--- src/rtl/dma_pkg.sv ---
// Shared types for the DMA configuration-port arbiter and future channel schedulers.
package dma_pkg;

  localparam int CFG_AW = 32;
  localparam int CFG_DW = 32;

  typedef enum logic [0:0] {
    ARB    = 1'b0,
    LOCKED = 1'b1
  } arb_state_t;

  typedef struct packed {
    logic              cs;
    logic              we;
    logic              lock;
    logic [CFG_AW-1:0] ad;
    logic [CFG_DW-1:0] wd;
  } cfg_req_t;

  // Increment an index modulo n.
  function automatic int unsigned wrap_inc(input int unsigned idx, input int unsigned n);
    if (idx + 32'd1 >= n) begin
      return 32'd0;
    end else begin
      return idx + 32'd1;
    end
  endfunction

endpackage

--- src/rtl/dma_cfg_arb_rr_pick.sv ---
// Rotating first-one finder: scans req_i starting at ptr_i, wrapping modulo N_REQ.
module rr_pick #(
  parameter int N_REQ = 2,
  parameter int IW    = (N_REQ > 1) ? $clog2(N_REQ) : 1
) (
  input  logic [N_REQ-1:0] req_i,
  input  logic [IW-1:0]    ptr_i,
  output logic [N_REQ-1:0] gnt_o,
  output logic [IW-1:0]    idx_o,
  output logic             valid_o
);

  int unsigned     j_s;
  logic [IW-1:0]   jj_s;

  // First asserted request at or after the pointer wins.
  always_comb begin
    gnt_o   = '0;
    idx_o   = '0;
    valid_o = 1'b0;
    j_s     = 32'd0;
    jj_s    = '0;
    for (int k = 0; k < N_REQ; k++) begin
      j_s  = (32'(ptr_i) + 32'(k)) % 32'(N_REQ);
      jj_s = IW'(j_s);
      if (!valid_o && req_i[jj_s]) begin
        valid_o    = 1'b1;
        gnt_o[jj_s] = 1'b1;
        idx_o      = jj_s;
      end else begin
        valid_o = valid_o;
      end
    end
  end

endmodule

--- src/rtl/dma_cfg_arb.sv ---
// Round-robin arbiter sharing the DMA cfg/status register port between N_REQ requesters,
// with locked read-modify-write sequences and an optional lock timeout.
module dma_cfg_arb
  import dma_pkg::*;
#(
  parameter int N_REQ    = 2,
  parameter int AW       = CFG_AW,
  parameter int DW       = CFG_DW,
  parameter int LOCK_TMO = 16
) (
  input  logic                hclk,
  input  logic                hresetn,
  input  logic [N_REQ-1:0]    req_cs_i,
  input  logic [N_REQ-1:0]    req_we_i,
  input  logic [N_REQ-1:0]    req_lock_i,
  input  logic [N_REQ*AW-1:0] req_ad_i,
  input  logic [N_REQ*DW-1:0] req_wd_i,
  output logic [N_REQ-1:0]    req_gnt_o,
  output logic [N_REQ-1:0]    req_rvalid_o,
  output logic [DW-1:0]       req_rd_o,
  output logic                lock_abort_o,
  output logic [AW-1:0]       c_ad_o,
  output logic                c_we_o,
  output logic                c_cs_o,
  output logic [DW-1:0]       c_wd_o,
  input  logic [DW-1:0]       c_rd_i
);

  localparam int IW       = $clog2(N_REQ);
  localparam int TW       = (LOCK_TMO > 0) ? $clog2(LOCK_TMO + 1) : 1;
  localparam int TMO_LAST = (LOCK_TMO > 0) ? (LOCK_TMO - 1) : 0;

  arb_state_t        state_q, state_d;
  logic [IW-1:0]     rr_ptr_q, rr_ptr_d;
  logic [IW-1:0]     owner_q, owner_d;
  logic [TW-1:0]     tmo_cnt_q, tmo_cnt_d;
  logic              c_cs_q, c_cs_d;
  logic              c_we_q, c_we_d;
  logic [AW-1:0]     c_ad_q, c_ad_d;
  logic [DW-1:0]     c_wd_q, c_wd_d;
  logic [IW-1:0]     rd_idx_q, rd_idx_d;
  logic [N_REQ-1:0]  rvalid_q, rvalid_d;
  logic [DW-1:0]     rd_q, rd_d;

  cfg_req_t          reqs_s [N_REQ];
  cfg_req_t          sel_s;
  logic [N_REQ-1:0]  pick_gnt_s;
  logic [IW-1:0]     pick_idx_s;
  logic              pick_vld_s;
  logic [IW-1:0]     win_idx_s;
  logic [N_REQ-1:0]  gnt_s;
  logic              accept_s;
  logic              tmo_hit_s;

  rr_pick #(.N_REQ(N_REQ), .IW(IW)) u_rr_pick (
    .req_i   (req_cs_i),
    .ptr_i   (rr_ptr_q),
    .gnt_o   (pick_gnt_s),
    .idx_o   (pick_idx_s),
    .valid_o (pick_vld_s)
  );

  // Unpack the flat request buses into per-requester records.
  always_comb begin
    for (int i = 0; i < N_REQ; i++) begin
      reqs_s[i].cs   = req_cs_i[i];
      reqs_s[i].we   = req_we_i[i];
      reqs_s[i].lock = req_lock_i[i];
      reqs_s[i].ad   = CFG_AW'(req_ad_i[i*AW +: AW]);
      reqs_s[i].wd   = CFG_DW'(req_wd_i[i*DW +: DW]);
    end
  end

  // While locked only the owner is ever considered, so the candidate index needs no cs.
  assign win_idx_s = (state_q == LOCKED) ? owner_q : pick_idx_s;
  assign sel_s     = reqs_s[win_idx_s];

  // Grant / lock state machine.
  always_comb begin
    state_d   = state_q;
    rr_ptr_d  = rr_ptr_q;
    owner_d   = owner_q;
    tmo_cnt_d = tmo_cnt_q;
    gnt_s     = '0;
    accept_s  = 1'b0;
    tmo_hit_s = 1'b0;
    case (state_q)
      ARB: begin
        if (pick_vld_s) begin
          gnt_s    = pick_gnt_s;
          accept_s = 1'b1;
          rr_ptr_d = IW'(wrap_inc(32'(pick_idx_s), 32'(N_REQ)));
          if (sel_s.lock) begin
            state_d   = LOCKED;
            owner_d   = pick_idx_s;
            tmo_cnt_d = '0;
          end else begin
            state_d = ARB;
          end
        end else begin
          state_d = ARB;
        end
      end
      LOCKED: begin
        if (sel_s.cs) begin
          gnt_s[owner_q] = 1'b1;
          accept_s       = 1'b1;
          tmo_cnt_d      = '0;
          if (!sel_s.lock) begin
            state_d  = ARB;
            rr_ptr_d = IW'(wrap_inc(32'(owner_q), 32'(N_REQ)));
          end else begin
            state_d = LOCKED;
          end
        end else if ((LOCK_TMO != 0) && (tmo_cnt_q == TW'(TMO_LAST))) begin
          tmo_hit_s = 1'b1;
          state_d   = ARB;
          tmo_cnt_d = '0;
          rr_ptr_d  = IW'(wrap_inc(32'(owner_q), 32'(N_REQ)));
        end else if (tmo_cnt_q != {TW{1'b1}}) begin
          tmo_cnt_d = tmo_cnt_q + TW'(1);
        end else begin
          tmo_cnt_d = tmo_cnt_q;
        end
      end
      default: begin
        state_d = ARB;
      end
    endcase
  end

  // Register-port stage and read-data return stage; a read in the port stage returns next cycle.
  always_comb begin
    c_cs_d   = accept_s;
    c_we_d   = accept_s & sel_s.we;
    c_ad_d   = c_ad_q;
    c_wd_d   = c_wd_q;
    rd_idx_d = rd_idx_q;
    rvalid_d = '0;
    rd_d     = rd_q;
    if (accept_s) begin
      c_ad_d   = AW'(sel_s.ad);
      c_wd_d   = DW'(sel_s.wd);
      rd_idx_d = win_idx_s;
    end else begin
      rd_idx_d = rd_idx_q;
    end
    if (c_cs_q && !c_we_q) begin
      rvalid_d[rd_idx_q] = 1'b1;
      rd_d               = c_rd_i;
    end else begin
      rd_d = rd_q;
    end
  end

  // State and pipeline registers.
  always_ff @(posedge hclk or negedge hresetn) begin
    if (!hresetn) begin
      state_q   <= ARB;
      rr_ptr_q  <= '0;
      owner_q   <= '0;
      tmo_cnt_q <= '0;
      c_cs_q    <= 1'b0;
      c_we_q    <= 1'b0;
      c_ad_q    <= '0;
      c_wd_q    <= '0;
      rd_idx_q  <= '0;
      rvalid_q  <= '0;
      rd_q      <= '0;
    end else begin
      state_q   <= state_d;
      rr_ptr_q  <= rr_ptr_d;
      owner_q   <= owner_d;
      tmo_cnt_q <= tmo_cnt_d;
      c_cs_q    <= c_cs_d;
      c_we_q    <= c_we_d;
      c_ad_q    <= c_ad_d;
      c_wd_q    <= c_wd_d;
      rd_idx_q  <= rd_idx_d;
      rvalid_q  <= rvalid_d;
      rd_q      <= rd_d;
    end
  end

  assign req_gnt_o    = gnt_s;
  assign lock_abort_o = tmo_hit_s;
  assign req_rvalid_o = rvalid_q;
  assign req_rd_o     = rd_q;
  assign c_cs_o       = c_cs_q;
  assign c_we_o       = c_we_q;
  assign c_ad_o       = c_ad_q;
  assign c_wd_o       = c_wd_q;

endmodule

--- config.mk ---
export PLATFORM = asap7
export DESIGN_NAME = dma_cfg_arb
export DESIGN_NICKNAME = d
export VERILOG_FILES = /design/src/rtl/dma_pkg.sv /design/src/rtl/dma_cfg_arb_rr_pick.sv /design/src/rtl/dma_cfg_arb.sv
export SDC_FILE = /design/constraint.sdc
export NUM_CORES = 1
export LEC_CHECK = 0
export BUFFER_PORTS_ARGS = -buffer_cell BUFx2_ASAP7_75t_R
export CORE_ASPECT_RATIO = 0.5
export CORE_MARGIN = 3
export CORE_UTILIZATION = 50
export CORNER = TC
export DETAILED_ROUTE_END_ITERATION = 16
export GPL_TIMING_DRIVEN = 0
export PLACE_DENSITY = 0.93
export SLEW_MARGIN = 30
export SYNTH_ARGS = -nofsm -noshare
export SYNTH_HDL_FRONTEND = slang
export SYNTH_SLANG_ARGS = --single-unit
export TNS_END_PERCENT = 100
--- constraint.sdc ---
# times in ps, capacitances in fF
create_clock -name hclk -period 310 [get_ports hclk]
set_input_delay 62 -clock hclk [delete_from_list [all_inputs] [get_ports hclk]]
set_output_delay 62 -clock hclk [all_outputs]
set_load 1 [all_outputs]
==> results of run 1 <==
sequential cells by signal (all words and copies together) (netlist names):
signal	flops
tmo_cnt_q	5
state_q	1
c_wd_o	32
c_ad_o	32
c_cs_o	1
c_we_o	1
req_rvalid_o	2
req_rd_o	32
rr_ptr_q	1
owner_q	1
rd_idx_q	1
kinds of logic (layout without fill, tap and decap cells):
kind of cell           count (synthesis)  after routing
other                                  1            109
flip-flops                           109            109
buffers and inverters                212            523
AO/OA/AOI/OAI                        186            186
AND/OR/NAND/NOR                      122            122
per-stage QoR:
stage          instances  instance area [µm²]  util, %
3_5_place_dp        1075                  111     70.4
4_1_cts             1111                  116     73.6
3_3_place_gp        1072                  110     69.7
2_1_floorplan        738                 88.4        -
6_report            1113                  117     74.1
5_1_grt             1113                  117     74.1
power by group:
part	switching [mW]	internal [mW]	total (mW)	leakage, nW
Clock	0.151	0.0777	0.229	2.15
Combinational	0.742	0.723	1.46	58.0
Sequential	0.159	0.724	0.883	19.4
layer usage:
layer | vias up | wire length, µm | GRT usage, %
M2 | 3664 | 698 | 13.5
M1 | 2665 | - | -
M3 | 530 | 1240 | 16.8
M6 | 8 | 0 | 0
M7 | - | 0 | 0
M5 | 12 | 504 | 9.01
M4 | 264 | 300 | 3.75
worst max-delay path: stages, from the launching register on:
cell         delay, ps
DFFASRHQNx1         66
BUFx6f              25
NAND2x2             12
OAI22x1             15
BUFx6f              24
BUFx12f             19
AND2x4              18
BUFx6f              17
synthesized netlist by cell type, types with 4 or more instances:
cell / count
AND2x2: 6
AOI21x1: 70
AND3x1: 4
BUFx2: 29
BUFx6f: 5
NAND2x1: 67
INVx1: 173
OR3x1: 4
OA211x2: 65
OA21x2: 8
DFFASRHQNx1: 109
NOR2x1: 37
AO21x1: 36
path summary, 6_finish.rpt:
kind,cells past startpoint,slack (ps),to
worst max-delay path,7,-20,req_gnt_o[1]
worst min-delay path,2,5,rr_ptr_q
worst max register to register,11,-16,c_wd_o[18]
worst min register to register,1,56,c_ad_o[25]
max in group asynchronous,5,164,c_wd_o[26]
min in group hclk,2,7,req_rd_o[5]
repair_timing:
action / CTS / global route
setup buffers: 17 / 3
pin swaps: 3 / 1
setup endpoints to repair: 43 / 65
gates cloned: 3 / 0
gates resized for setup: 24 / 22
hold buffers: 1 / 0
hold endpoints to repair: 12 / 0
cell type report:
type                       instances  area (µm²)  area share, %
clock buffer                      10        1.09          0.935
tap                               64        1.87           1.60
clock inverter                     6        1.09          0.935
sequential                       109        41.3           35.3
multi-input combinational        308        31.7           27.1
inverter                         174        7.64           6.54
buffer                            36        4.23           3.62
timing repair buffer             297        23.2           19.9
tie                              109        4.77           4.08
==> insert_results.sql, run 1 <==
INSERT INTO impl_metrics (metric_group, metric, value, unit) VALUES
('drt', 'detailroute.via_count', '7143', ''),
('placed_design', 'pre_cts_slack', '-11.3', 'ps'),
('worst_setup_path', 'crit_required', '248', 'ps'),
('grt', 'grt_max_degree', '39', ''),
('floorplan', 'placement_rows', '32', ''),
('power', 'worst_ir_drop_vdd', '6940', 'µV'),
('worst_setup_path', 'critical_path_arrival', '268', 'ps'),
('sta', 'slew_headroom', '79.5', '%'),
('floorplan', 'chipWidth', '24.3', 'µm'),
('clock_tree', 'cts_tree', 'built', ''),
('clock_tree', 'cts_num_sinks', '109', ''),
('sta', 'finClkSkew', '6.65', 'ps'),
('layout', 'most-common-layout-cells', 'BUFx2, INVx1, DFFASRHQNx1, TIEHIx1, AOI21x1', ''),
('floorplan', 'initial_core_util', '53.1', '%'),
('clock_tree', 'tritoncts.num_buffers', '9', ''),
('worst_setup_path', 'worst_setup_path_end_kind', 'output pin', ''),
('floorplan', 'floorplan.die_area', '368', 'µm²'),
('drt', 'route.final.wire_length', '2.74', 'mm'),
('clock_tree', 'path_clk_slew', '34', 'ps'),
('sta', 'post-route-period-util', '107', '%'),
('power', 'power_density_over_cell_area', '22000', 'nW/µm²'),
('floorplan', 'core_area', '158', 'µm²'),
('layout', 'antenna-diode-count', '0', ''),
('synthesis', 'synth_adder_area_share', '0', '%'),
('layout', 'area_delta_synth_final', '39.7', '%'),
('sta', 'final.min_clock_period', '330', 'ps'),
('grt', 'first_global_vias', '6921', ''),
('sta', 'rsz0062_at_grt', 'yes', ''),
('synthesis', 'syn_area', '83.7', 'µm²'),
('layout', 'share_of_final_layout_standard_cells_stronger_than_drive_strength_1', '41.6', '%'),
('layout', 'layout_commonest_cell', 'BUFx2', ''),
('sta', 'finalHoldWorstSlack', '5.03', 'ps'),
('synthesis', 'cell_accounting_for_the_most_synthesized_area', 'DFFASRHQNx1', ''),
('layout', 'nFillCells', '788', ''),
('outcome', 'result_of_the_run', 'finished, violations left', ''),
('drt', 'vias_per_cell', '6.42', ''),
('drt', 'dr.pass1.iters', '3', ''),
('sta', 'fmax', '3030', 'MHz'),
('synthesis', 'ys.flop_type', 'DFFASRHQNx1', ''),
('drt', '1st_iter_drt_viols', '153', ''),
('synthesis', 'warnings_from_yosys', '1', ''),
('synthesis', 'synth-compound-area-share', '24.8', '%'),
('synthesis', 'yosys.area_share.xor_xnor', '0', '%'),
('clock_tree', 'cts-root-to-sink-buffers', '2', ''),
('synthesis', 'syn_inst', '630', ''),
('grt', 'grt_pass1_wl', '3.93', 'mm'),
('clock_tree', 'clock_latency', '68', 'ps'),
('synthesis', 'combinational_family_with_the_most_area_after_synthesis', 'compound AO/OA/AOI/OAI gates', ''),
('outcome', 'failed_checks', 'setup timing', ''),
('power', 'leakagePower', '79.6', 'nW'),
('drt', 'average_routed_wire_per_standard_cell', '2.46', 'µm'),
('synthesis', 'async_reset_ff_share', '100', '%'),
('worst_setup_path', 'startpoint', 'state_q', ''),
('grt', 'grt_overflow_total', '0', ''),
('synthesis', 'yosysTopAreaCellShare', '49.4', '%'),
('placed_design', 'count_of_input_and_output_buffers', '270', ''),
('synthesis', 'synth_seq_cells', '109', ''),
('synthesis', 'yosys.cell_types.count', '25', ''),
('sta', 'hold_viol_final', '0', ''),
('sta', 'final_max_slew_viol_count', '0', ''),
('sta', 'worstMarginPinSlew', '65.7', 'ps'),
('placed_design', 'place.detailed.hpwl', '2.31', 'mm'),
('worst_setup_path', 'timing.setup.critical_path_class', 'register to output pin', ''),
('worst_setup_path', 'worst_setup_path_start_kind', 'register', ''),
('sta', 'finalWorstSetupSlack', '-20.4', 'ps'),
('worst_setup_path', 'reg2reg_from', 'state_q', ''),
('synthesis', 'synth_simple_gate_area_share', '12.8', '%'),
('synthesis', 'synth_area_per_inst', '0.133', 'µm²'),
('drt', 'ant_nets', '0', ''),
('synthesis', 'synth.top_cells.by_area', 'DFFASRHQNx1, AOI21x1, OA211x2', ''),
('worst_setup_path', 'worst-path-max-fanout', '5', ''),
('synthesis', 'yosysSeqAreaShare', '49.4', '%'),
('clock_tree', 'clock_tree.htree_level_count', '3', ''),
('grt', 'globalRouteTotalUtil', '8.64', '%'),
('sta', 'setup_viol', '46', ''),
('sta', 'fin_tns_setup', '-582', 'ps'),
('power', 'post-layout-total-power', '2.58', 'mW'),
('drt', 'drc', '0', ''),
('placed_design', 'place.gp.congestion', '0.581', ''),
('run', 'maxCapViolCount', '0', ''),
('min_path', 'hold_wc_path_type', 'primary input to asynchronous set/reset pin', ''),
('floorplan', 'io_pins', '271', ''),
('layout', 'nets', '1212', ''),
('floorplan', 'die_h', '15.1', 'µm'),
('clock_tree', 'cts-root-buf', 'BUFx4', '');
(Power assumes the default switching activity.)
==> run 2, diff against run 1 <==
Settings changed: PLACE_DENSITY 0.93 to 0.9.
==> insert_results.sql, run 2 (synthesis gave the netlist of run 1 again) <==
INSERT INTO impl_metrics (metric_group, metric, value, unit) VALUES
('floorplan', 'initial_core_util', '53.1', '%'),
('worst_setup_path', 'timing.setup.critical_path_class', 'register to output pin', ''),
('clock_tree', 'clock_latency', '67', 'ps'),
('drt', 'route.final.wire_length', '2.71', 'mm'),
('placed_design', 'count_of_input_and_output_buffers', '270', ''),
('drt', 'ant_nets', '0', ''),
('grt', 'globalRouteTotalUtil', '8.45', '%'),
('worst_setup_path', 'critical_path_arrival', '267', 'ps'),
('sta', 'final_max_slew_viol_count', '0', ''),
('clock_tree', 'tritoncts.num_buffers', '9', ''),
('grt', 'first_global_vias', '6933', ''),
('layout', 'multi_input_logic_area', '31.7', 'µm²'),
('worst_setup_path', 'worst_setup_path_start_kind', 'register', ''),
('sta', 'slew_headroom', '78.3', '%'),
('clock_tree', 'cts_tree', 'built', ''),
('drt', 'vias_per_cell', '6.33', ''),
('layout', 'most-common-layout-cells', 'BUFx2, INVx1, DFFASRHQNx1, TIEHIx1, AOI21x1', ''),
('sta', 'fmax', '3040', 'MHz'),
('sta', 'finalHoldWorstSlack', '5.62', 'ps'),
('layout', 'sequential_standard_cell_area', '41.3', 'µm²'),
('clock_tree', 'cts-root-buf', 'BUFx4', ''),
('layout', 'nets', '1216', ''),
('outcome', 'failed_checks', 'setup timing', ''),
('drt', '1st_iter_drt_viols', '148', ''),
('outcome', 'result_of_the_run', 'finished, violations left', ''),
('layout', 'share_of_final_layout_standard_cells_stronger_than_drive_strength_1', '41.9', '%'),
('sta', 'rsz0062_at_grt', 'yes', ''),
('placed_design', 'place.detailed.hpwl', '2.27', 'mm'),
('sta', 'fin_tns_setup', '-43.1', 'ps'),
('worst_setup_path', 'critical_path.top_delay_family', 'buffers and inverters', ''),
('sta', 'worstMarginPinSlew', '69.4', 'ps'),
('grt', 'grt_pass1_wl', '3.85', 'mm'),
('drt', 'detailroute.via_count', '7073', ''),
('floorplan', 'io_pins', '271', ''),
('placed_design', 'detailed_place.area', '111', 'µm²'),
('grt', 'grt_max_degree', '39', ''),
('power', 'worst_ir_drop_vdd', '6930', 'µV'),
('power', 'leakagePower', '80.4', 'nW'),
('worst_setup_path', 'slowest_stage', 'DFFASRHQNx1', ''),
('drt', 'average_routed_wire_per_standard_cell', '2.43', 'µm'),
('worst_setup_path', 'path_common_cell', 'BUFx6f', ''),
('floorplan', 'floorplan.die_area', '368', 'µm²'),
('min_path', 'hold_wc_path_type', 'primary input to asynchronous set/reset pin', ''),
('drt', 'drc', '0', ''),
('grt', 'grt_overflow_total', '0', ''),
('worst_setup_path', 'worst-path-max-fanout', '4', ''),
('layout', 'final-instance-count-excl-fill', '1117', ''),
('sta', 'post-route-period-util', '106', '%'),
('sta', 'setup_viol', '3', ''),
('power', 'power_density_over_cell_area', '22200', 'nW/µm²'),
('worst_setup_path', 'worst_setup_path_end_kind', 'output pin', ''),
('placed_design', 'placed_cells', '1075', ''),
('clock_tree', 'cts_num_sinks', '109', ''),
('floorplan', 'core_area', '158', 'µm²'),
('layout', 'area_delta_synth_final', '40.3', '%'),
('sta', 'finClkSkew', '5.30', 'ps'),
('worst_setup_path', 'crit_required', '248', 'ps'),
('layout', 'antenna-diode-count', '0', ''),
('sta', 'final.min_clock_period', '329', 'ps'),
('clock_tree', 'clock_tree.htree_level_count', '3', ''),
('worst_setup_path', 'cell_chain_of_the_critical_path', 'BUFx6f, NAND2x2, OAI22x1, BUFx6f, BUFx12f, AND2x4, BUFx6f', ''),
('layout', 'finish.utilization', '74.5', '%'),
('clock_tree', 'path_clk_slew', '33', 'ps'),
('floorplan', 'placement_rows', '32', ''),
('run', 'maxCapViolCount', '0', ''),
('floorplan', 'die_h', '15.1', 'µm'),
('layout', 'nFillCells', '782', ''),
('sta', 'hold_viol_final', '0', ''),
('floorplan', 'chipWidth', '24.3', 'µm'),
('power', 'post-layout-total-power', '2.61', 'mW'),
('placed_design', 'pre_cts_slack', '-8.26', 'ps'),
('layout', 'final_cell_area', '117', 'µm²'),
('worst_setup_path', 'cpPeakStageDelay', '67', 'ps'),
('worst_setup_path', 'cp_num_buf_inv', '4', ''),
('drt', 'dr.pass1.iters', '4', ''),
('layout', 'layout_commonest_cell', 'BUFx2', ''),
('sta', 'finalWorstSetupSlack', '-18.6', 'ps'),
('clock_tree', 'cts-root-to-sink-buffers', '2', ''),
('placed_design', 'place.gp.congestion', '0.565', '');
## run 2: layout make-up
| cell class | count | area share, % |
|---|---|---|
| sequential | 109 | 35.2 |
| multi-input combinational | 308 | 27.0 |
| timing repair buffer | 300 | 20.2 |
| inverter | 174 | 6.52 |
| tie | 109 | 4.06 |
| buffer | 37 | 3.74 |
| tap | 64 | 1.59 |
| clock buffer | 11 | 1.08 |
| clock inverter | 5 | 0.621 |
## run 2: power by group
group	internal [mW]	leakage [nW]	switching, mW	total [mW]
clock	0.0845	2.19	0.145	0.229
sequential	0.724	19.4	0.155	0.879
combinational	0.744	58.8	0.757	1.50
total	1.55	80.4	1.06	2.61
## run 2: repair_timing
item / CTS / global route
resized for setup: 17 / 32
pin swaps: 3 / 4
hold buffers: 1 / 0
setup buffers: 12 / 8
endpoints found under the setup margin: 32 / 53
endpoints found under the hold margin: 12 / 0
gates cloned: 0 / 6
## run 2: final timing paths
kind | startpoint | end | slack, ps | cells after the start
hold reg to reg | c_ad_o[25] | c_ad_o[25] | 56 | 1
hold / removal | hresetn | rr_ptr_q | 6 | 2
max in group asynchronous | hresetn | c_wd_o[24] | 163 | 5
setup / recovery | state_q | req_gnt_o[1] | -19 | 7
setup reg to reg | state_q | c_wd_o[11] | 0.3 | 10
min in group hclk | c_rd_i[21] | req_rd_o[21] | 9 | 2
## run 2: per-layer routing
layer	up-vias	wire length [µm]	GRT usage [%]
M7	-	0	0
M2	3593	662	13.3
M3	560	1250	16.7
M6	4	0	0
M5	4	468	8.27
M4	239	328	3.79
M1	2673	-	-
==> run 3, diff against run 2 <==
Settings changed: REMOVE_ABC_BUFFERS set to 1.
==> insert_results.sql, run 3 (synthesis gave the netlist of run 1 again) <==
INSERT INTO impl_metrics (metric_group, metric, value, unit) VALUES
('outcome', 'result_of_the_run', 'finished, violations left', ''),
('outcome', 'failed_checks', 'setup timing', ''),
('worst_setup_path', 'worst_setup_path_end_kind', 'output pin', ''),
('power', 'leakagePower', '86.7', 'nW'),
('worst_setup_path', 'reg2reg_from', 'state_q', ''),
('worst_setup_path', 'timing.setup.critical_path_class', 'register to output pin', ''),
('drt', 'ant_nets', '0', ''),
('layout', 'multi_input_logic_area', '32.7', 'µm²'),
('worst_setup_path', 'reg2reg_to', 'c_ad_o[21]', ''),
('min_path', 'hp-start', 'c_rd_i[14]', ''),
('drt', 'm3WireLength', '1.36', 'mm'),
('worst_setup_path', 'slowest_stage', 'DFFASRHQNx1', ''),
('worst_setup_path', 'r2r.worst_path.cells', '11', ''),
('grt', 'grt_pass1_wl', '3.89', 'mm'),
('sta', 'final.min_clock_period', '330', 'ps'),
('drt', 'wirelength_m2', '662', 'µm'),
('placed_design', 'place.gp.congestion', '0.552', ''),
('clock_tree', 'cts-root-to-sink-buffers', '2', ''),
('clock_tree', 'cts_tree', 'built', ''),
('worst_setup_path', 'cell_chain_of_the_critical_path', 'NAND2x1, OAI22x1, BUFx6f, BUFx6f, NOR2x2, BUFx3', ''),
('sta', 'rsz0062_at_grt', 'yes', ''),
('worst_setup_path', 'r2r_setup_slack', '-17', 'ps'),
('placed_design', 'place.detailed.hpwl', '2.18', 'mm'),
('grt', 'groute.layer.m2.usage', '12.5', '%'),
('clock_tree', 'path_clk_slew', '35', 'ps'),
('min_path', 'hold_wc_path_type', 'primary input to register', ''),
('layout', 'nFillCells', '686', ''),
('drt', 'drc', '0', ''),
('floorplan', 'io_pins', '271', ''),
('placed_design', 'pre_cts_slack', '-96.6', 'ps'),
('sta', 'fin_tns_setup', '-177', 'ps'),
('run', 'maxCapViolCount', '0', ''),
('drt', 'dr.pass1.iters', '4', ''),
('sta', 'fmax', '3030', 'MHz'),
('clock_tree', 'clock_tree.htree_level_count', '3', ''),
('worst_setup_path', 'worst_setup_path_start_kind', 'register', ''),
('sta', 'finClkSkew', '6.35', 'ps'),
('sta', 'final_max_slew_viol_count', '0', ''),
('floorplan', 'core_area', '158', 'µm²'),
('floorplan', 'floorplan.die_area', '368', 'µm²'),
('layout', 'sequential_standard_cell_area', '41.3', 'µm²'),
('worst_setup_path', 'cpPeakStageDelay', '80', 'ps'),
('layout', 'nets', '1222', ''),
('drt', '1st_iter_drt_viols', '147', ''),
('grt', 'grt_max_degree', '42', ''),
('layout', 'layout_commonest_cell', 'BUFx2', ''),
('drt', 'route.final.wire_length', '2.84', 'mm'),
('worst_setup_path', 'critical_path_arrival', '268', 'ps'),
('grt', 'gr-usage-m4', '4.35', '%'),
('drt', 'average_routed_wire_per_standard_cell', '2.53', 'µm'),
('sta', 'worstMarginPinSlew', '72.7', 'ps'),
('floorplan', 'initial_core_util', '53.1', '%'),
('grt', 'grt_busiest_layer', 'M3', ''),
('worst_setup_path', 'cp_num_buf_inv', '3', ''),
('layout', 'final-instance-count-excl-fill', '1123', ''),
('layout', 'area_delta_synth_final', '45.2', '%'),
('sta', 'finalWorstSetupSlack', '-20.3', 'ps'),
('sta', 'setup_viol', '19', ''),
('grt', 'first_global_vias', '6875', ''),
('sta', 'post-route-period-util', '107', '%'),
('floorplan', 'die_h', '15.1', 'µm'),
('clock_tree', 'clock_latency', '68', 'ps'),
('worst_setup_path', 'path_common_cell', 'BUFx6f', ''),
('grt', 'globalRouteTotalUtil', '8.51', '%'),
('worst_setup_path', 'worst-path-max-fanout', '5', ''),
('clock_tree', 'cts-root-buf', 'BUFx4', ''),
('worst_setup_path', 'critical_path.top_delay_family', 'flip-flops', ''),
('layout', 'most-common-layout-cells', 'BUFx2, INVx1, DFFASRHQNx1, TIEHIx1, AOI21x1', ''),
('power', 'worst_ir_drop_vdd', '6090', 'µV'),
('worst_setup_path', 'crit_required', '248', 'ps'),
('layout', 'share_of_final_layout_standard_cells_stronger_than_drive_strength_1', '44.0', '%'),
('grt', 'grt_overflow_total', '0', ''),
('grt', 'grt_use_m3', '17.4', '%'),
('power', 'post-layout-total-power', '2.83', 'mW'),
('min_path', 'worst_hold_path.endpoint', 'req_rd_o[14]', ''),
('clock_tree', 'tritoncts.num_buffers', '9', ''),
('layout', 'finish.utilization', '77.0', '%'),
('placed_design', 'placed_cells', '1057', ''),
('sta', 'hold_viol_final', '0', ''),
('floorplan', 'chipWidth', '24.3', 'µm'),
('clock_tree', 'cts_num_sinks', '109', ''),
('placed_design', 'count_of_input_and_output_buffers', '270', ''),
('drt', 'detailroute.via_count', '7240', ''),
('min_path', 'whs_path_depth', '2', ''),
('power', 'power_density_over_cell_area', '23300', 'nW/µm²'),
('floorplan', 'placement_rows', '32', ''),
('layout', 'antenna-diode-count', '0', ''),
('sta', 'slew_headroom', '77.3', '%'),
('drt', 'vias_per_cell', '6.45', ''),
('drt', 'route.m4.wl', '361', 'µm');
[run 3: worst register-to-register path: stages (launching register included)]
cell and delay (ps):
DFFASRHQNx1 80, BUFx6f 29, OAI22x1 21, BUFx6f 24
BUFx6f 17, BUFx12f 17, BUFx12f 17, BUFx12f 19
BUFx12f 21, NAND2x2 12, OA211x2 38, AOI21x1 14
[run 3: how the worst max path moves through the flow]
stage                       start           end  slack (ps)  cells past startpoint
after floorplan           state_q       state_q        -393                      5
after global placement    state_q       state_q        -457                      5
after detailed placement  owner_q    c_wd_o[16]         -97                      9
after CTS                 state_q  req_gnt_o[0]         -20                      6
after global routing      state_q  req_gnt_o[0]         -30                      6
final                     state_q  req_gnt_o[0]         -20                      6
[run 3: per-layer routing]
layer	up-vias	part of all wire, %
M7	-	0
M5	6	16
M4	236	13
M3	602	48
M2	3707	23
M1	2685	-
M6	4	0
[run 3: area by class of cell]
cell class              instances  share of cell area (%)
flip-flops and latches        109                    34.0
repair buffers                342                    25.5
clock buffers                  10                   0.900
clock inverters                 6                   0.708
multi-input cells             308                    26.9
tie cells                     109                    3.92
repair inverters                1                  0.0960
inverters                     174                    6.41
well taps                      64                    1.54
[run 3: stage by stage]
step,instance area (µm²),hold WS (ps)
after floorplan,85.2,40.8
after global placement,107,57.6
after detailed placement,112,57.8
after CTS,118,7.77
after global routing,121,4.11
final,121,6.03
[run 3: where the power goes]
| part | leakage [nW] | internal (mW) | switching, mW |
|---|---|---|---|
| clock | 2.15 | 0.0768 | 0.151 |
| sequential | 19.4 | 0.724 | 0.159 |
| combinational | 65.2 | 0.900 | 0.818 |
| total | 86.7 | 1.70 | 1.13 |
[run 3: timing repair]
action | CTS | global route
hold buffers | 1 | 0
cloned | 1 | 9
pin swaps | 11 | 22
gates resized for setup | 34 | 41
setup endpoints to repair | 69 | 53
setup buffers | 22 | 21
endpoints found under the hold margin | 23 | 0
